===== src/rtl/junction_pkg.sv =====
// junction_pkg: shared phase encoding and country light constants for the
// junction timer. Optional build macro used by the top: JUNCTION_TIMER_EARLY_END_EN.
package junction_pkg;

    // Phase encoding as seen on the phase output.
    typedef enum logic [1:0] {
        HWY_GREEN  = 2'd0,
        HWY_YELLOW = 2'd1,
        CR_GREEN   = 2'd2,
        CR_YELLOW  = 2'd3
    } phase_e;

    // Country light, one-hot {green, yellow, red}.
    localparam logic [2:0] GREEN  = 3'b100;
    localparam logic [2:0] YELLOW = 3'b010;
    localparam logic [2:0] RED    = 3'b001;

    // Country light shown for a given phase; the highway phases keep it red.
    function automatic logic [2:0] country_led_for(input logic [1:0] ph);
        logic [2:0] led;
        case (ph)
            CR_GREEN:  led = GREEN;
            CR_YELLOW: led = YELLOW;
            default:   led = RED;
        endcase
        return led;
    endfunction

endpackage


===== src/rtl/junction_timer_phase_counter.sv =====
// phase_counter: 4-bit phase counter with load, guarded decrement and
// saturating increment. Priority is load, then decrement, then increment,
// so the counter can never wrap below 0 or above SAT_MAX.
module phase_counter
    import junction_pkg::*;
#(
    parameter logic [3:0] SAT_MAX = 4'd15
) (
    input  logic       clk,
    input  logic       rst_n,
    input  logic       load_i,
    input  logic [3:0] load_val_i,
    input  logic       dec_i,
    input  logic       inc_i,
    output logic [3:0] count_o
);

    logic [3:0] count_q;
    logic [3:0] count_d;

    // Next count: load wins, decrement stops at 0, increment stops at SAT_MAX.
    always_comb begin
        count_d = count_q;
        if (load_i) begin
            count_d = load_val_i;
        end else if (dec_i) begin
            if (count_q != 4'd0) begin
                count_d = count_q - 4'd1;
            end
        end else if (inc_i) begin
            if (count_q < SAT_MAX) begin
                count_d = count_q + 4'd1;
            end
        end
    end

    // Count register, cleared asynchronously.
    always_ff @(posedge clk or negedge rst_n) begin
        if (!rst_n) begin
            count_q <= 4'd0;
        end else begin
            count_q <= count_d;
        end
    end

    assign count_o = count_q;

endmodule


===== src/rtl/junction_timer.sv =====
// junction_timer: highway / country road junction sequencer.
// Highway green runs at least T_HWY cycles and only yields to a waiting
// country car; yellow lasts T_Y on either road; country green lasts T_CR.
// Build macro JUNCTION_TIMER_EARLY_END_EN: when defined, country green ends
// early (into country yellow) as soon as the sensor reports no car.
module junction_timer
    import junction_pkg::*;
#(
    parameter int T_HWY = 10,
    parameter int T_Y   = 3,
    parameter int T_CR  = 5
) (
    input  logic       clk,
    input  logic       rst_n,
    input  logic       sensor,
    output logic [3:0] hwy_count,
    output logic [3:0] cr_count,
    output logic [2:0] country_led,
    output logic [1:0] phase
);

    localparam logic [1:0] ST_HWY_GREEN  = 2'd0;
    localparam logic [1:0] ST_HWY_YELLOW = 2'd1;
    localparam logic [1:0] ST_CR_GREEN   = 2'd2;
    localparam logic [1:0] ST_CR_YELLOW  = 2'd3;

    localparam logic [3:0] HWY_LEN = 4'(T_HWY);
    localparam logic [3:0] Y_LEN   = 4'(T_Y);
    localparam logic [3:0] CR_LEN  = 4'(T_CR);

    logic [1:0] state_q;
    logic [1:0] state_d;
    logic [2:0] led_q;

    logic       hwy_load;
    logic [3:0] hwy_val;
    logic       hwy_dec;
    logic       hwy_inc;
    logic       cr_load;
    logic [3:0] cr_val;
    logic       cr_dec;
    logic       early_exit;

`ifdef JUNCTION_TIMER_EARLY_END_EN
    // No car on the country road: cut country green short.
    assign early_exit = !sensor;
`else
    // Country green always runs its full length.
    assign early_exit = 1'b0;
`endif

    // Phase sequencing and counter control. The idle count of each phase is
    // held at 0 by an explicit load so the two counts never overlap.
    always_comb begin
        state_d  = state_q;
        hwy_load = 1'b0;
        hwy_val  = 4'd0;
        hwy_dec  = 1'b0;
        hwy_inc  = 1'b0;
        cr_load  = 1'b0;
        cr_val   = 4'd0;
        cr_dec   = 1'b0;
        case (state_q)
            ST_HWY_GREEN: begin
                cr_load = 1'b1;
                if (hwy_count == HWY_LEN && sensor) begin
                    state_d  = ST_HWY_YELLOW;
                    hwy_load = 1'b1;
                    hwy_val  = Y_LEN;
                end else begin
                    hwy_inc = 1'b1;
                end
            end
            ST_HWY_YELLOW: begin
                // Committed: the sensor is not consulted here.
                cr_load = 1'b1;
                if (hwy_count <= 4'd1) begin
                    state_d  = ST_CR_GREEN;
                    hwy_load = 1'b1;
                    cr_val   = CR_LEN;
                end else begin
                    hwy_dec = 1'b1;
                end
            end
            ST_CR_GREEN: begin
                hwy_load = 1'b1;
                // Timeout and early exit lead to the same place with T_Y.
                if (cr_count <= 4'd1 || early_exit) begin
                    state_d = ST_CR_YELLOW;
                    cr_load = 1'b1;
                    cr_val  = Y_LEN;
                end else begin
                    cr_dec = 1'b1;
                end
            end
            default: begin
                hwy_load = 1'b1;
                if (cr_count <= 4'd1) begin
                    state_d = ST_HWY_GREEN;
                    cr_load = 1'b1;
                end else begin
                    cr_dec = 1'b1;
                end
            end
        endcase
    end

    // State and country light registers; the light follows the next state so
    // both change on the same edge.
    always_ff @(posedge clk or negedge rst_n) begin
        if (!rst_n) begin
            state_q <= ST_HWY_GREEN;
            led_q   <= RED;
        end else begin
            state_q <= state_d;
            led_q   <= country_led_for(state_d);
        end
    end

    phase_counter #(
        .SAT_MAX (HWY_LEN)
    ) u_hwy_counter (
        .clk        (clk),
        .rst_n      (rst_n),
        .load_i     (hwy_load),
        .load_val_i (hwy_val),
        .dec_i      (hwy_dec),
        .inc_i      (hwy_inc),
        .count_o    (hwy_count)
    );

    phase_counter #(
        .SAT_MAX (4'd15)
    ) u_cr_counter (
        .clk        (clk),
        .rst_n      (rst_n),
        .load_i     (cr_load),
        .load_val_i (cr_val),
        .dec_i      (cr_dec),
        .inc_i      (1'b0),
        .count_o    (cr_count)
    );

    assign country_led = led_q;
    assign phase       = state_q;

endmodule


===== config.mk =====
export PLATFORM = ihp-sg13g2
export DESIGN_NAME = junction_timer
export DESIGN_NICKNAME = d
export VERILOG_FILES = /design/src/rtl/junction_pkg.sv /design/src/rtl/junction_timer_phase_counter.sv /design/src/rtl/junction_timer.sv
export SDC_FILE = /design/constraint.sdc
export NUM_CORES = 1
export LEC_CHECK = 0
export BUFFER_PORTS_ARGS = -buffer_cell sg13g2_buf_2
export CAP_MARGIN = 15
export CORE_AREA = 20 20 83 86
export DETAILED_ROUTE_END_ITERATION = 16
export DIE_AREA = 0 0 103 106
export HOLD_SLACK_MARGIN = 0.12
export PLACE_DENSITY = 0.61
export REMOVE_ABC_BUFFERS = 1
export SETUP_SLACK_MARGIN = 0.4
export SLEW_MARGIN = 10
export SYNTH_ARGS = -nofsm -noshare
export SYNTH_HDL_FRONTEND = slang
export SYNTH_SLANG_ARGS = --single-unit

===== constraint.sdc =====
create_clock -name clk -period 1.7 [get_ports clk]
set_input_delay 0.085 -clock clk [delete_from_list [all_inputs] [get_ports clk]]
set_output_delay 0.085 -clock clk [all_outputs]
set_load 0.005 [all_outputs]

===== ihp-sg13g2_excerpts/config.mk =====
# From ihp-sg13g2/config.mk (excerpt)
# The design's config.mk overrides what is set with ?=.
export DONT_USE_CELLS += \
sg13g2_lgcp_1 \
sg13g2_sighold \
sg13g2_slgcp_1 \
sg13g2_dfrbp_2
export CORE_MARGIN ?= 17.5
export PLACE_DENSITY ?= 0.65
export MIN_ROUTING_LAYER    ?= Metal2
export MAX_ROUTING_LAYER    ?= Metal5

===== ihp-sg13g2_excerpts/tech.lef =====
# From ihp-sg13g2/lef/sg13g2_tech.lef (excerpt)
LAYER Metal2
  TYPE ROUTING ;
  DIRECTION VERTICAL ;
  PITCH 0.48 ;
  WIDTH 0.20 ;
END Metal2
LAYER Metal3
  TYPE ROUTING ;
  DIRECTION HORIZONTAL ;
  PITCH 0.42 ;
  WIDTH 0.20 ;
END Metal3
LAYER Metal4
  TYPE ROUTING ;
  DIRECTION VERTICAL ;
  PITCH 0.48 ;
  WIDTH 0.20 ;
END Metal4
LAYER Metal5
  TYPE ROUTING ;
  DIRECTION HORIZONTAL ;
  PITCH 0.42 ;
  WIDTH 0.20 ;
END Metal5
# From ihp-sg13g2/lef/sg13g2_stdcell.lef (excerpt)
SITE CoreSite
  CLASS CORE ;
  SIZE 0.48 BY 3.78 ;
END CoreSite

===== ihp-sg13g2_excerpts/setRC.tcl =====
# From ihp-sg13g2/setRC.tcl (excerpt)
# kohm/um and pF/um, for estimates until the routed wires are extracted.
set_layer_rc -layer Metal2 -resistance 2.53519E-03 -capacitance 1.69121E-04
set_layer_rc -layer Metal3 -resistance 1.54329E-03 -capacitance 1.82832E-04
set_layer_rc -layer Metal4 -resistance 6.31424E-04 -capacitance 1.66454E-04
set_layer_rc -layer Metal5 -resistance 6.84051E-04 -capacitance 8.57431E-05
set_wire_rc -signal -resistance 2.07259E-03 -capacitance 1.73072E-04
set_wire_rc -clock -resistance 2.48603E-03 -capacitance 1.44812E-04

===== ihp-sg13g2_excerpts/cells.lib =====
/* Excerpt of the cell library that the flow read, with its values unchanged. It holds, for a
   selection of cell families, the type with the most total area after synthesis of run 1. It also
   covers part of the worst setup path after synthesis of run 1. Delay tables are given for some
   arcs of that path. Other cells, attributes and tables are omitted. */
/* ihp-sg13g2/lib/sg13g2_stdcell_typ_1p20V_25C.lib */
library (sg13g2_stdcell_typ_1p20V_25C) {
  delay_model : table_lookup;
  capacitive_load_unit (1,pf);
  leakage_power_unit : "1pW";
  time_unit : "1ns";
  voltage_unit : "1V";
  input_threshold_pct_fall : 50;
  input_threshold_pct_rise : 50;
  nom_temperature : 25;
  nom_voltage : 1.2;
  output_threshold_pct_fall : 50;
  output_threshold_pct_rise : 50;
  slew_lower_threshold_pct_fall : 20;
  slew_lower_threshold_pct_rise : 20;
  slew_upper_threshold_pct_fall : 80;
  slew_upper_threshold_pct_rise : 80;
  operating_conditions (sg13g2_stdcell_typ_1p20V_25C) {
    process : 1;
    temperature : 25;
    voltage : 1.2;
  }
  lu_table_template (TIMING_DELAY_7x7ds1) {
    variable_1 : input_net_transition;
    variable_2 : total_output_net_capacitance;
  }
  cell (sg13g2_a21oi_1) {
    area : 9.072;
    cell_leakage_power : 114.477;
    pin (Y) {
      direction : "output";
      function : "!((A1*A2)+B1)";
    }
    pin (A1) {
      direction : "input";
      capacitance : 0.00301392;
    }
    pin (A2) {
      direction : "input";
      capacitance : 0.00304949;
    }
    pin (B1) {
      direction : "input";
      capacitance : 0.00287829;
    }
  }
  cell (sg13g2_buf_8) {
    area : 23.5872;
    pin (X) {
      direction : "output";
      function : "A";
      timing () {
        related_pin : "A";
        timing_sense : positive_unate;
        timing_type : combinational;
        cell_rise (TIMING_DELAY_7x7ds1) {
          index_1 ("0.0186, 0.0966, 0.174, 0.3294, 0.6408, 1.263, 2.5074");
          index_2 ("0.001, 0.1872, 0.312, 0.5184, 0.864, 1.44, 2.4");
          values ( \
            "0.0558704, 0.128711, 0.172578, 0.244419, 0.365035, 0.565099, 0.898737", \
            "0.0936785, 0.167695, 0.211413, 0.283443, 0.403843, 0.604508, 0.938082", \
            "0.118276, 0.194256, 0.23788, 0.309986, 0.430223, 0.630608, 0.964049", \
            "0.153844, 0.234287, 0.277558, 0.348997, 0.468887, 0.668695, 1.00243", \
            "0.202884, 0.292883, 0.335451, 0.406911, 0.526009, 0.725633, 1.05896", \
            "0.269509, 0.377137, 0.419155, 0.489546, 0.608051, 0.806617, 1.13888", \
            "0.359444, 0.487487, 0.536873, 0.606497, 0.725066, 0.923544, 1.25452" \
          );
        }
      }
    }
    pin (A) {
      direction : "input";
      capacitance : 0.00856578;
    }
  }
  cell (sg13g2_dfrbpq_1) {
    area : 48.9888;
    cell_leakage_power : 510.516;
    pin (Q) {
      direction : "output";
      function : "IQ";
      timing () {
        related_pin : "CLK";
        timing_sense : non_unate;
        timing_type : rising_edge;
        cell_rise (TIMING_DELAY_7x7ds1) {
          index_1 ("0.0186, 0.0966, 0.174, 0.3294, 0.6408, 1.263, 2.5074");
          index_2 ("0.001, 0.0234, 0.039, 0.0648, 0.108, 0.18, 0.3");
          values ( \
            "0.156312, 0.221556, 0.264872, 0.336742, 0.456284, 0.655461, 0.98727", \
            "0.193883, 0.259702, 0.303134, 0.374646, 0.494267, 0.693571, 1.02603", \
            "0.219552, 0.28525, 0.328671, 0.400172, 0.519756, 0.718981, 1.05283", \
            "0.258003, 0.323679, 0.367198, 0.438686, 0.558207, 0.75734, 1.0894", \
            "0.313349, 0.378983, 0.422406, 0.494019, 0.613563, 0.812697, 1.14462", \
            "0.389671, 0.455303, 0.498808, 0.570266, 0.689911, 0.889149, 1.22102", \
            "0.492522, 0.55849, 0.601935, 0.673454, 0.793027, 0.992345, 1.32417" \
          );
        }
      }
    }
    pin (CLK) {
      direction : "input";
      capacitance : 0.00276968;
    }
    pin (D) {
      direction : "input";
      capacitance : 0.00141962;
    }
    pin (RESET_B) {
      direction : "input";
      capacitance : 0.00508666;
    }
    ff (IQ,IQN) {
      clear : "RESET_B'";
      clocked_on : "CLK";
      next_state : "D";
    }
  }
  cell (sg13g2_inv_1) {
    area : 5.4432;
    cell_leakage_power : 63.0032;
    pin (Y) {
      direction : "output";
      function : "!(A)";
    }
    pin (A) {
      direction : "input";
      capacitance : 0.00286745;
    }
  }
  cell (sg13g2_nand2_1) {
    area : 7.2576;
    pin (Y) {
      direction : "output";
      function : "!(A*B)";
      timing () {
        related_pin : "B";
        timing_sense : negative_unate;
        timing_type : combinational;
        cell_fall (TIMING_DELAY_7x7ds1) {
          index_1 ("0.0186, 0.0966, 0.174, 0.3294, 0.6408, 1.263, 2.5074");
          index_2 ("0.001, 0.0234, 0.039, 0.0648, 0.108, 0.18, 0.3");
          values ( \
            "0.0350609, 0.128175, 0.191859, 0.297118, 0.473446, 0.766725, 1.25585", \
            "0.0596944, 0.16506, 0.229528, 0.335047, 0.5114, 0.805367, 1.2942", \
            "0.0739712, 0.196359, 0.264002, 0.370969, 0.547623, 0.84148, 1.33094", \
            "0.0923331, 0.247586, 0.323694, 0.43819, 0.618674, 0.913244, 1.40263", \
            "0.116725, 0.327295, 0.421046, 0.55329, 0.750662, 1.05624, 1.54838", \
            "0.151386, 0.445147, 0.56843, 0.735453, 0.970356, 1.31214, 1.83084", \
            "0.202186, 0.606791, 0.781096, 1.00635, 1.30755, 1.72415, 2.31785" \
          );
        }
      }
    }
    pin (A) {
      direction : "input";
      capacitance : 0.00288593;
    }
    pin (B) {
      direction : "input";
      capacitance : 0.00297812;
    }
  }
  cell (sg13g2_nor3_1) {
    area : 9.072;
    cell_leakage_power : 95.0841;
    pin (Y) {
      direction : "output";
      function : "!(A+B+C)";
    }
    pin (A) {
      direction : "input";
      capacitance : 0.00301098;
    }
    pin (B) {
      direction : "input";
      capacitance : 0.00302226;
    }
    pin (C) {
      direction : "input";
      capacitance : 0.00289876;
    }
  }
  cell (sg13g2_o21ai_1) {
    area : 9.072;
    cell_leakage_power : 126.64;
    pin (Y) {
      direction : "output";
      function : "!((A1+A2)*B1)";
    }
    pin (A1) {
      direction : "input";
      capacitance : 0.00337155;
    }
    pin (A2) {
      direction : "input";
      capacitance : 0.0033406;
    }
    pin (B1) {
      direction : "input";
      capacitance : 0.00320963;
    }
  }
}

# ---- Word-level counts from Yosys, hierarchy flattened
# Cells that the tools add are included.
dict set report op_classes {
  n_reduce_logical 11
  muxes 30
  n_eq_ne 6
  add_sub_neg 3
  order_cmp 3
}
# op n
set op_table {}
lappend op_table {{$mux W4} 9}
lappend op_table {{$mux W2} 6}
lappend op_table {{$pmux W3 S2} 2}
lappend op_table {{$mux W1} 10}
lappend op_table {{$le A4 B1 Y1 const B} 2}
lappend op_table {{$reduce_bool A4 Y1} 2}
lappend op_table {{$sub A4 B1 Y4 const B} 2}
lappend op_table {{$eq A2 B2 Y1 const B} 3}
lappend op_table {{$pmux W2 S3} 1}
lappend op_table {{$reduce_bool A3 Y1} 2}
lappend op_table {{$add A4 B1 Y4 const B} 1}
lappend op_table {{$eq A4 B4 Y1 const B} 1}
lappend op_table {{$lt A4 B4 Y1 const B} 1}
lappend op_table {{$reduce_bool A2 Y1} 2}
lappend op_table {{$mux W3} 1}
lappend op_table {{$ne A3 B2 Y1 const B} 1}
lappend op_table {{$reduce_and A3 Y1} 1}
lappend op_table {{$eq A2 B1 Y1 const B} 1}
lappend op_table {{$logic_not A2 Y1} 1}
lappend op_table {{$pmux W1 S2} 1}
lappend op_table {{$reduce_and A2 Y1} 1}
lappend op_table {{$reduce_or A2 Y1} 1}
lappend op_table {{$logic_and A1 B1 Y1} 1}
dict set report word_totals {
  elab_cells 57
  output_inout_bits 13
  in_bits 3
  reg_bits 13
}

# ---- Depth between registers and ports, before layout
# Gate-level depths: netlist of run 1.
dict set report depth {
  word_depth 7
  ltp_mapped 5
  ltp_nobuf 4
}

# ---- Modules after synthesis
# A second synthesis of run 1 with hierarchy kept.
dict set report unflattened {
  hier_cells 112
  area_unflattened_um2 1645.5
}
# mod cells_per_inst n_inst area_each_um2 seq_area_each_um2
set modules_own_cells {}
lappend modules_own_cells {{phase_counter (u_cr_counter)} 39 1 613.2 196.0}
lappend modules_own_cells {{phase_counter (u_hwy_counter)} 37 1 526.1 196.0}
lappend modules_own_cells {junction_timer 36 1 506.2 244.9}

# ---- Worst setup path before layout of run 1
# Ideal clock, no wire load.
dict set report synth_path {
  path_kind {reg-to-reg}
  startpoint {register u_hwy_counter.count_q[2] (netlist: u_hwy_counter.count_o[2])}
  endpoint {register u_hwy_counter.count_q[0] (netlist: u_hwy_counter.count_o[0])}
  synth_period_minus_slack_ns 0.807
  setup_time_ns 0.117
  arrival_time_ns 0.691
  path_stages_with_launch 6
  setup_slack_ns 0.893
  path_buffers 1
  path_cell_list {dfrbpq_1 > buf_8 > or2_1 > nand2_1 > a221oi_1 > and2_1}
}
dict set report synth_between {
  elab_chain_cells 6
}
# item line
set synth_rtl {}
lappend synth_rtl {{from (decl)} junction_timer_phase_counter.sv:18} ;# logic [3:0] count_q;
lappend synth_rtl {{from (signal assigned)} junction_timer_phase_counter.sv:42} ;# count_q <= count_d;
lappend synth_rtl {{branches (longest 6 deep; another with $le A4 B1 Y1)} -}
# Several ways; the timed one is not identified.
# A chain may end at the register's enable or synchronous reset.

# ---- Final worst setup path of run 1
dict set report layout_path {
  startpoint {register state_q[0] (netlist: phase[0])}
  endpoint {register u_hwy_counter.count_q[2] (netlist: u_hwy_counter.count_o[2])}
}
dict set report layout_between {
  elab_chain_cells 4
}
# item line
set layout_rtl {}
lappend layout_rtl {{from (decl)} junction_timer.sv:31} ;# logic [1:0] state_q;
lappend layout_rtl {{from (signal assigned)} junction_timer.sv:115} ;# state_q <= state_d;
lappend layout_rtl {{$eq A2 B1 Y1 or $logic_not A2 Y1 (tied branches)} junction_timer.sv:63} ;# case (state_q)
lappend layout_rtl {{$pmux W1 S2 or $mux W1 (tied branches)} junction_timer.sv:63}
lappend layout_rtl {{$ne A3 B2 Y1 (no line) (tied with other cells)} -}
lappend layout_rtl {{$reduce_and A3 Y1 (no line) or $mux W4 (tied branches)} -}
# Parallel ways exist; a longest one is shown, timed or not.

# ---- The excerpt's cells in the synthesized netlist of run 1
# lib_cell n area_um2
set synth_cells_by_type {}
lappend synth_cells_by_type {dfrbpq_1 13 636.9}
lappend synth_cells_by_type {a21oi_1 7 63.5}
lappend synth_cells_by_type {o21ai_1 6 54.4}
lappend synth_cells_by_type {nor3_1 5 45.4}
lappend synth_cells_by_type {inv_1 7 38.1}
lappend synth_cells_by_type {buf_8 1 23.6}
lappend synth_cells_by_type {nand2_1 3 21.8}
lappend synth_cells_by_type {{other types (18)} 36 426.3}
lappend synth_cells_by_type {total 78 1310.0}

# ---- Worst setup path after synthesis of run 1, arc by arc
# Ideal clock, no wire load.
dict set report synth_path_start {
  path_kind {reg-to-reg}
  launch_clk_at_ns 0.0000
}
# lib_cell arc edges input_slew_ns output_load_pF cell_delay_ns out_arrival_ns
set synth_path_arcs {}
lappend synth_path_arcs {dfrbpq_1 {CLK to Q} {rise to rise} 0.0000 0.0224 0.2095 0.2095}
lappend synth_path_arcs {buf_8 {A to X} {rise to rise} 0.0992 0.0293 0.1058 0.3153}
lappend synth_path_arcs {or2_1 {A to X} {rise to rise} 0.0316 0.0066 0.0791 0.3944}
lappend synth_path_arcs {nand2_1 {B to Y} {rise to fall} 0.0406 0.0030 0.0504 0.4448}
lappend synth_path_arcs {a221oi_1 {A2 to Y} {fall to rise} 0.0499 0.0025 0.1446 0.5894}
lappend synth_path_arcs {and2_1 {A to X} {rise to rise} 0.1022 0.0014 0.1013 0.6907}
dict set report synth_path_end {
  arrival_time_ns 0.6907
  t_required_ns 1.5833
  setup_slack_ns 0.8926
}

==> flow_summary_export.csv, run 1 <==
group,metric,value,unit
run_status,outcome,"finished, final reports clean",
sta,fin_worst_skew,9.63,ps
sta,period_share,58.9,%
drt,final_antenna_net_count,0,
critical_path,critical_path_depth,5,
clock_network,cts_tree,"built",
sta,hold_slack,223,ps
worst_hold_path,hold_depth,5,
drt,drcViolationCount,0,
global_routing,grt_max_degree,9,
critical_path,crit_path_top_delay_cell,"dfrbpq_1",
critical_path,cp-start-kind,"flop",
sta,worstMarginPinSlew,252,ps
placed_design,gp_congestion,0.511,
sta,clock.fmax,0.999,GHz
critical_path,path_delay_family,"simple AND/OR/NAND/NOR gates",
floorplan,core-area,3770,um^2
floorplan,row_count,16,
flow_run,drv_cap,0,
global_routing,gr-usage-all-layers,3.27,%
global_routing,grt-ovfl-total,0,
critical_path,timing.rr.start,"phase[0]",
synthesis,synth_top_area_share,48.6,%
layout,fillCellCount,252,
synthesis,syn_area,1310,um^2
clock_network,cts-root-buf,"buf_2",
drt,drt-pass1-iter-count,4,
critical_path,crit_path_cell_trace,"buf_1, nor2b_1, and2_1, o21ai_1, a21oi_1",
critical_path,endpoint_kind,"flop",
floorplan,die_x,103,um
pwr,irDropWorstVdd,2.39,mV
clock_network,path_clk_slew,80,ps
layout,finish.utilization,39.9,%
sta,hold_violations,0,
sta,setup_violations,0,
critical_path,reg2reg_depth,5,
layout,diodes,0,
floorplan,io-pin-count,16,
layout,area_growth,14.8,%
drt,via_count,643,
critical_path,slowest_delay,240,ps
floorplan,nWellTaps,0,
clock_network,cts_buffers,3,
global_routing,grt_pass1_wl,3950,um
synthesis,yosysSeqAreaShare,48.6,%
worst_hold_path,whs_endpoint,"phase[0]",
critical_path,arrival,1060,ps
clock_network,clock_path_buffers,2,
floorplan,die-area,10900,um^2
pwr,power.leakage,145,nW
critical_path,path_max_fanout,6,
critical_path,required,1760,ps
drt,viasPerCell,6.30,
critical_path,cp_num_buf_inv,1,
global_routing,grt_pass1_vias,643,
sta,final_max_slew_viol_count,0,
floorplan,die_y,106,um
synthesis,postSynthAreaPerCell,16.8,um^2
critical_path,criticalPathCategory,"reg -> reg",
synthesis,syn_inst,78,
sta,period_needed,1000,ps
synthesis,synth_top_flop_cell,"dfrbpq_1",
worst_hold_path,hp-start,"sensor",
sta,drv_fanout,0,
sta,rsz0062_at_grt,"no",
layout,drive_above_1_share,22.5,%
sta,slew_headroom,90.0,%
layout,fin_nets,106,
drt,routedWlPerCell,22.9,um
drt,drt-total-wl,2340,um
critical_path,rr_endpoint,"u_hwy_counter.count_o[2]",
synthesis,synth_top_cell_by_area,"dfrbpq_1",
clock_network,clkSinkCount,13,
synthesis,yosysUniqueCellTypes,25,
global_routing,grt_antenna_before_repair,0,
placed_design,port_buffers,15,
placed_design,dpl.hpwl,1800,um
worst_hold_path,hp-class,"in -> reg",
clock_network,cts_setup_buffers,0,
sta,setup_tns,0,ps
clock_network,h-tree-depth,1,
synthesis,synth.area.top_cells,"dfrbpq_1, a21oi_1, a221oi_1",
drt,drt_iter0_markers,70,
clock_network,clk_latency,180,ps
synthesis,ys_warn_count,1,
synthesis,synth_seq_cells,13,
floorplan,start_util,34.7,%
critical_path,reg2reg_slack,700,ps
pwr,power.density,721,nW/um^2
## worst max path at each step
stage                             start                       end  slack (ps)
3_3_place_gp   u_hwy_counter.count_o[2]  u_hwy_counter.count_o[0]         730
5_1_grt        u_hwy_counter.count_o[2]  u_hwy_counter.count_o[0]         620
3_5_place_dp   u_hwy_counter.count_o[2]  u_hwy_counter.count_o[0]         740
2_1_floorplan                  phase[0]  u_hwy_counter.count_o[2]         870
6_report                       phase[0]  u_hwy_counter.count_o[2]         700
4_1_cts        u_hwy_counter.count_o[2]  u_hwy_counter.count_o[0]         700
## layer usage
layer	global-route usage, %	routed length (um)	up-vias
Metal3	5.37	1170	14
Metal2	8.09	1090	295
Metal1	-	-	334
Metal4	0	74	0
Metal5	0	0	-
## registers in the layout, indices dropped and copies added (netlist names)
register,count
u_cr_counter.count_o,4
u_hwy_counter.count_o,4
phase,2
country_led,3
## logic make-up after synthesis
kind of cell,count (synthesis),synth area share [%]
mux,3,5.82
flops,13,48.6
simple gates,32,23.3
compound gates,20,16.2
buf+inv,10,6.09
## stage by stage
stage / setup slack, ps / cells / total power, mW / cell area [um^2]
2_1_floorplan: 871 / 75 / 0.845 / 1270
3_3_place_gp: 735 / 97 / 0.992 / 1460
3_5_place_dp: 739 / 97 / 0.998 / 1460
4_1_cts: 698 / 101 / 1.10 / 1490
5_1_grt: 616 / 102 / 1.16 / 1500
6_report: 699 / 102 / 1.08 / 1500
## synthesized netlist by cell type, drive strengths merged, types with 2 or more instances
cell    number
nor2         4
or2          3
mux2         2
inv          7
buf          3
a21oi        7
nor2b        3
nand2b       5
a21o         2
o21ai        6
and2         3
nand2        3
dfrbpq      13
nor3         7
nand3        2
a221oi       4
## power by group
part / total (mW) / internal (mW) / switching [mW]
clock network: 0.0989 / 0.0373 / 0.0615
logic: 0.374 / 0.196 / 0.178
registers: 0.612 / 0.553 / 0.0593
total: 1.08 / 0.786 / 0.299
## worst register-to-register path: cells and delay by family, from the launching register on
family / cells / stage delay (ps)
AOI/OAI and AO/OA: 2 / 130
buffers and inverters: 1 / 150
and+or+nand+nor: 2 / 360
DFF: 1 / 240
## cell usage in the layout (no fill, tap or decap), types with 2 or more instances in the layout
cell type  synthesis  final
and2_1             3      3
dfrbpq_1          13     13
nor3_2             2      2
buf_2              2     18
o21ai_1            6      6
a21o_1             2      2
nor3_1             5      5
or2_1              2      2
a221oi_1           4      4
buf_1              0      7
nand2b_1           4      4
a21oi_1            7      7
nand3_1            2      2
nor2b_1            3      3
nor2_1             4      4
nand2_1            3      3
inv_1              7      8
## layout make-up
| class | instances | area [um^2] | area share [%] |
|---|---|---|---|
| Multi-Input combinational cell | 55 | 593 | 39.4 |
| Clock buffer | 3 | 27.2 | 1.81 |
| Clock inverter | 1 | 5.44 | 0.362 |
| Timing Repair Buffer | 23 | 203 | 13.5 |
| Sequential cell | 13 | 637 | 42.3 |
| Inverter | 7 | 38.1 | 2.53 |
## timing repair
item	in CTS	in global routing
endpoints found under the setup margin	0	0
hold endpoints to repair	0	5
hold buffers	0	1
gates resized for setup	0	0
(Power assumes the default switching activity.)
==> run 2: changes to the inputs <==
ABC_AREA = 1   (was unset)
PLACE_DENSITY = 0.6   (was 0.61)
clock period = 0.87 ns   (was 1.7 ns; I/O delays follow)
==> run 2 against run 1 <==
The flow now finishes with violations (setup timing); die area unchanged; non-clock buffer count up 18; routed wire length grew 7.0%; sequential power rose by 100%; register-to-register slack got worse by 740 ps; core utilization grew 5.5 points; count of clock-buffer cells in the layout did not move; critical endpoint is now country_led[1].
==> flow_summary_export.csv, run 2 <==
group,metric,value,unit
run_status,outcome,"finished, violations left",
run_status,violations,"setup timing",
synthesis,synth_top_cell_by_area,"dfrbpq_1",
clock_network,clock_path_buffers,2,
placed_design,port_buffers,15,
clock_network,path_clk_slew,80,ps
worst_hold_path,hp-class,"in -> async",
placed_design,dpl.hpwl,1830,um
sta,hold_violations,0,
sta,fin_worst_skew,9.88,ps
floorplan,die_x,103,um
layout,layout_common_cells,"buf_2, buf_1, nand2_1, inv_1",
clock_network,cts-root-buf,"buf_2",
sta,slew_headroom,93.4,%
synthesis,synth_seq_cells,13,
critical_path,cp-start-kind,"flop",
synthesis,syn_inst,82,
critical_path,slowest_delay,230,ps
critical_path,crit_path_top_delay_cell,"dfrbpq_2",
global_routing,grt_max_degree,8,
drt,routedWlPerCell,19.7,um
layout,final_area,1710,um^2
synthesis,synth_top_flop_cell,"dfrbpq_1",
pwr,irDropWorstVdd,7.17,mV
critical_path,required,930,ps
pwr,power.leakage,139,nW
clock_network,cts_buffers,3,
layout,diodes,0,
clock_network,cts_tree,"built",
global_routing,gr-usage-all-layers,3.05,%
pwr,finalPower,2.57,mW
sta,worstMarginPinSlew,164,ps
layout,seq_area,646,um^2
sta,period_share,104,%
critical_path,path_delay_family,"simple AND/OR/NAND/NOR gates",
sta,setup_violations,4,
synthesis,yosysUniqueCellTypes,17,
floorplan,io-pin-count,16,
layout,area_growth,43.3,%
critical_path,criticalPathCategory,"reg -> reg",
placed_design,placed_area,1430,um^2
floorplan,die-area,10900,um^2
placed_design,gp_congestion,0.488,
critical_path,crit_path_cell_trace,"nor2_2, nand2_2, nand2_2, buf_1, nand4_1, and2_1",
placed_design,post-place-ws,-34.1,ps
synthesis,syn_area,1190,um^2
clock_network,h-tree-depth,1,
synthesis,synth_top_area_share,53.3,%
synthesis,synth_most_common_cell,"nand2_1",
critical_path,cp_num_buf_inv,1,
sta,clock.fmax,1.10,GHz
global_routing,grt_pass1_wl,3720,um
synthesis,yosysSeqAreaShare,53.3,%
clock_network,clkSinkCount,13,
drt,drt-pass1-iter-count,4,
drt,drt_iter0_markers,28,
floorplan,core-area,3770,um^2
pwr,power.density,1500,nW/um^2
drt,drcViolationCount,0,
floorplan,row_count,16,
layout,fillCellCount,241,
layout,multi_input_area,524,um^2
sta,fin_ws,-36.2,ps
critical_path,arrival,970,ps
floorplan,start_util,31.6,%
flow_run,drv_cap,0,
critical_path,path_max_fanout,4,
synthesis,postSynthAreaPerCell,14.6,um^2
sta,rsz0062_at_grt,"yes",
layout,drive_above_1_share,36.2,%
global_routing,grt_antenna_before_repair,0,
global_routing,grt_pass1_vias,664,
sta,final_max_slew_viol_count,0,
critical_path,critPathMostFrequentCell,"nand2_2",
global_routing,grt-ovfl-total,0,
sta,period_needed,906,ps
sta,drv_fanout,0,
clock_network,clk_latency,180,ps
drt,viasPerCell,5.28,
drt,final_antenna_net_count,0,
synthesis,synth_commonest_cells,"nand2_1, dfrbpq_1, inv_1",
synthesis,ys_warn_count,1,
drt,drt-total-wl,2500,um
floorplan,nWellTaps,0,
floorplan,die_y,106,um
critical_path,endpoint_kind,"flop",
drt,via_count,671,
synthesis,synth.area.top_cells,"dfrbpq_1, nand2_1, nand3_1",
layout,fin_nets,131,
==> run 2: cell count changes after synthesis, moves of 2 or more <==
cell	delta
nor3_2	-2
inv_1	+5
buf_2	-2
nand3_1	+6
a221oi_1	-4
a21oi_1	-4
or2_1	-2
nand2_1	+16
nor2_2	+2
nand2b_1	-3
a21o_1	-2
and2_1	-2
==> run 2: report_power, final <==
group | internal, mW | switching [mW]
logic | 0.623 | 0.518
registers | 1.12 | 0.111
clock network | 0.0729 | 0.121
total | 1.82 | 0.751
==> run 2: path summary, 6_finish.rpt <==
kind                                          start                        to  slack [ps]  depth (start not counted)
max in group asynchronous                     rst_n            country_led[2]         570                          2
min in group clk                             sensor  u_hwy_counter.count_o[0]         260                          7
hold reg to reg             u_cr_counter.count_o[3]   u_cr_counter.count_o[3]         350                          2
hold / removal                                rst_n   u_cr_counter.count_o[2]         110                          1
setup reg to reg           u_hwy_counter.count_o[1]            country_led[1]         -40                          6
setup / recovery           u_hwy_counter.count_o[1]            country_led[1]         -40                          6
==> run 2: kinds of logic (layout without fill, tap and decap cells) <==
group | Yosys count | count (layout) | synth area share, %
buffers and inverters | 13 | 58 | 6.08
flip-flops | 13 | 13 | 53.3
AND/OR/NAND/NOR | 46 | 46 | 32.1
AO/OA/AOI/OAI | 8 | 8 | 6.08
XOR/XNOR | 2 | 2 | 2.43
==> run 2: through the flow <==
step | setup TNS [ps] | hold slack (ps) | util [%] | std cells
2_1_floorplan | 0 | 141 | - | 82
3_3_place_gp | -54.8 | 267 | 37.8 | 110
3_5_place_dp | -112 | 268 | 37.8 | 110
4_1_cts | 0 | 105 | 40.6 | 119
5_1_grt | -593 | 97.4 | 45.3 | 127
6_report | -68.4 | 107 | 45.3 | 127
==> run 2: what timing repair did <==
action	4_1_cts	5_1_grt
resized for setup	14	17
setup buffers	5	8
pin swaps	6	4
endpoints found under the setup margin	26	26
hold endpoints to repair	6	6
==> run 2: area by class of cell <==
type / instances / area share (%)
Clock buffer: 3 / 1.59
Clock inverter: 1 / 0.318
Inverter: 13 / 4.88
Multi-Input combinational cell: 56 / 30.6
Sequential cell: 13 / 37.8
Timing Repair Buffer: 41 / 24.8
==> run 2: routing by layer <==
layer / part of all wire (%) / routed length, um / global-route usage (%)
Metal2: 53 / 1320 / 7.54
Metal3: 44 / 1110 / 5.04
Metal4: 2.7 / 68 / 0
Metal5: 0 / 0 / 0
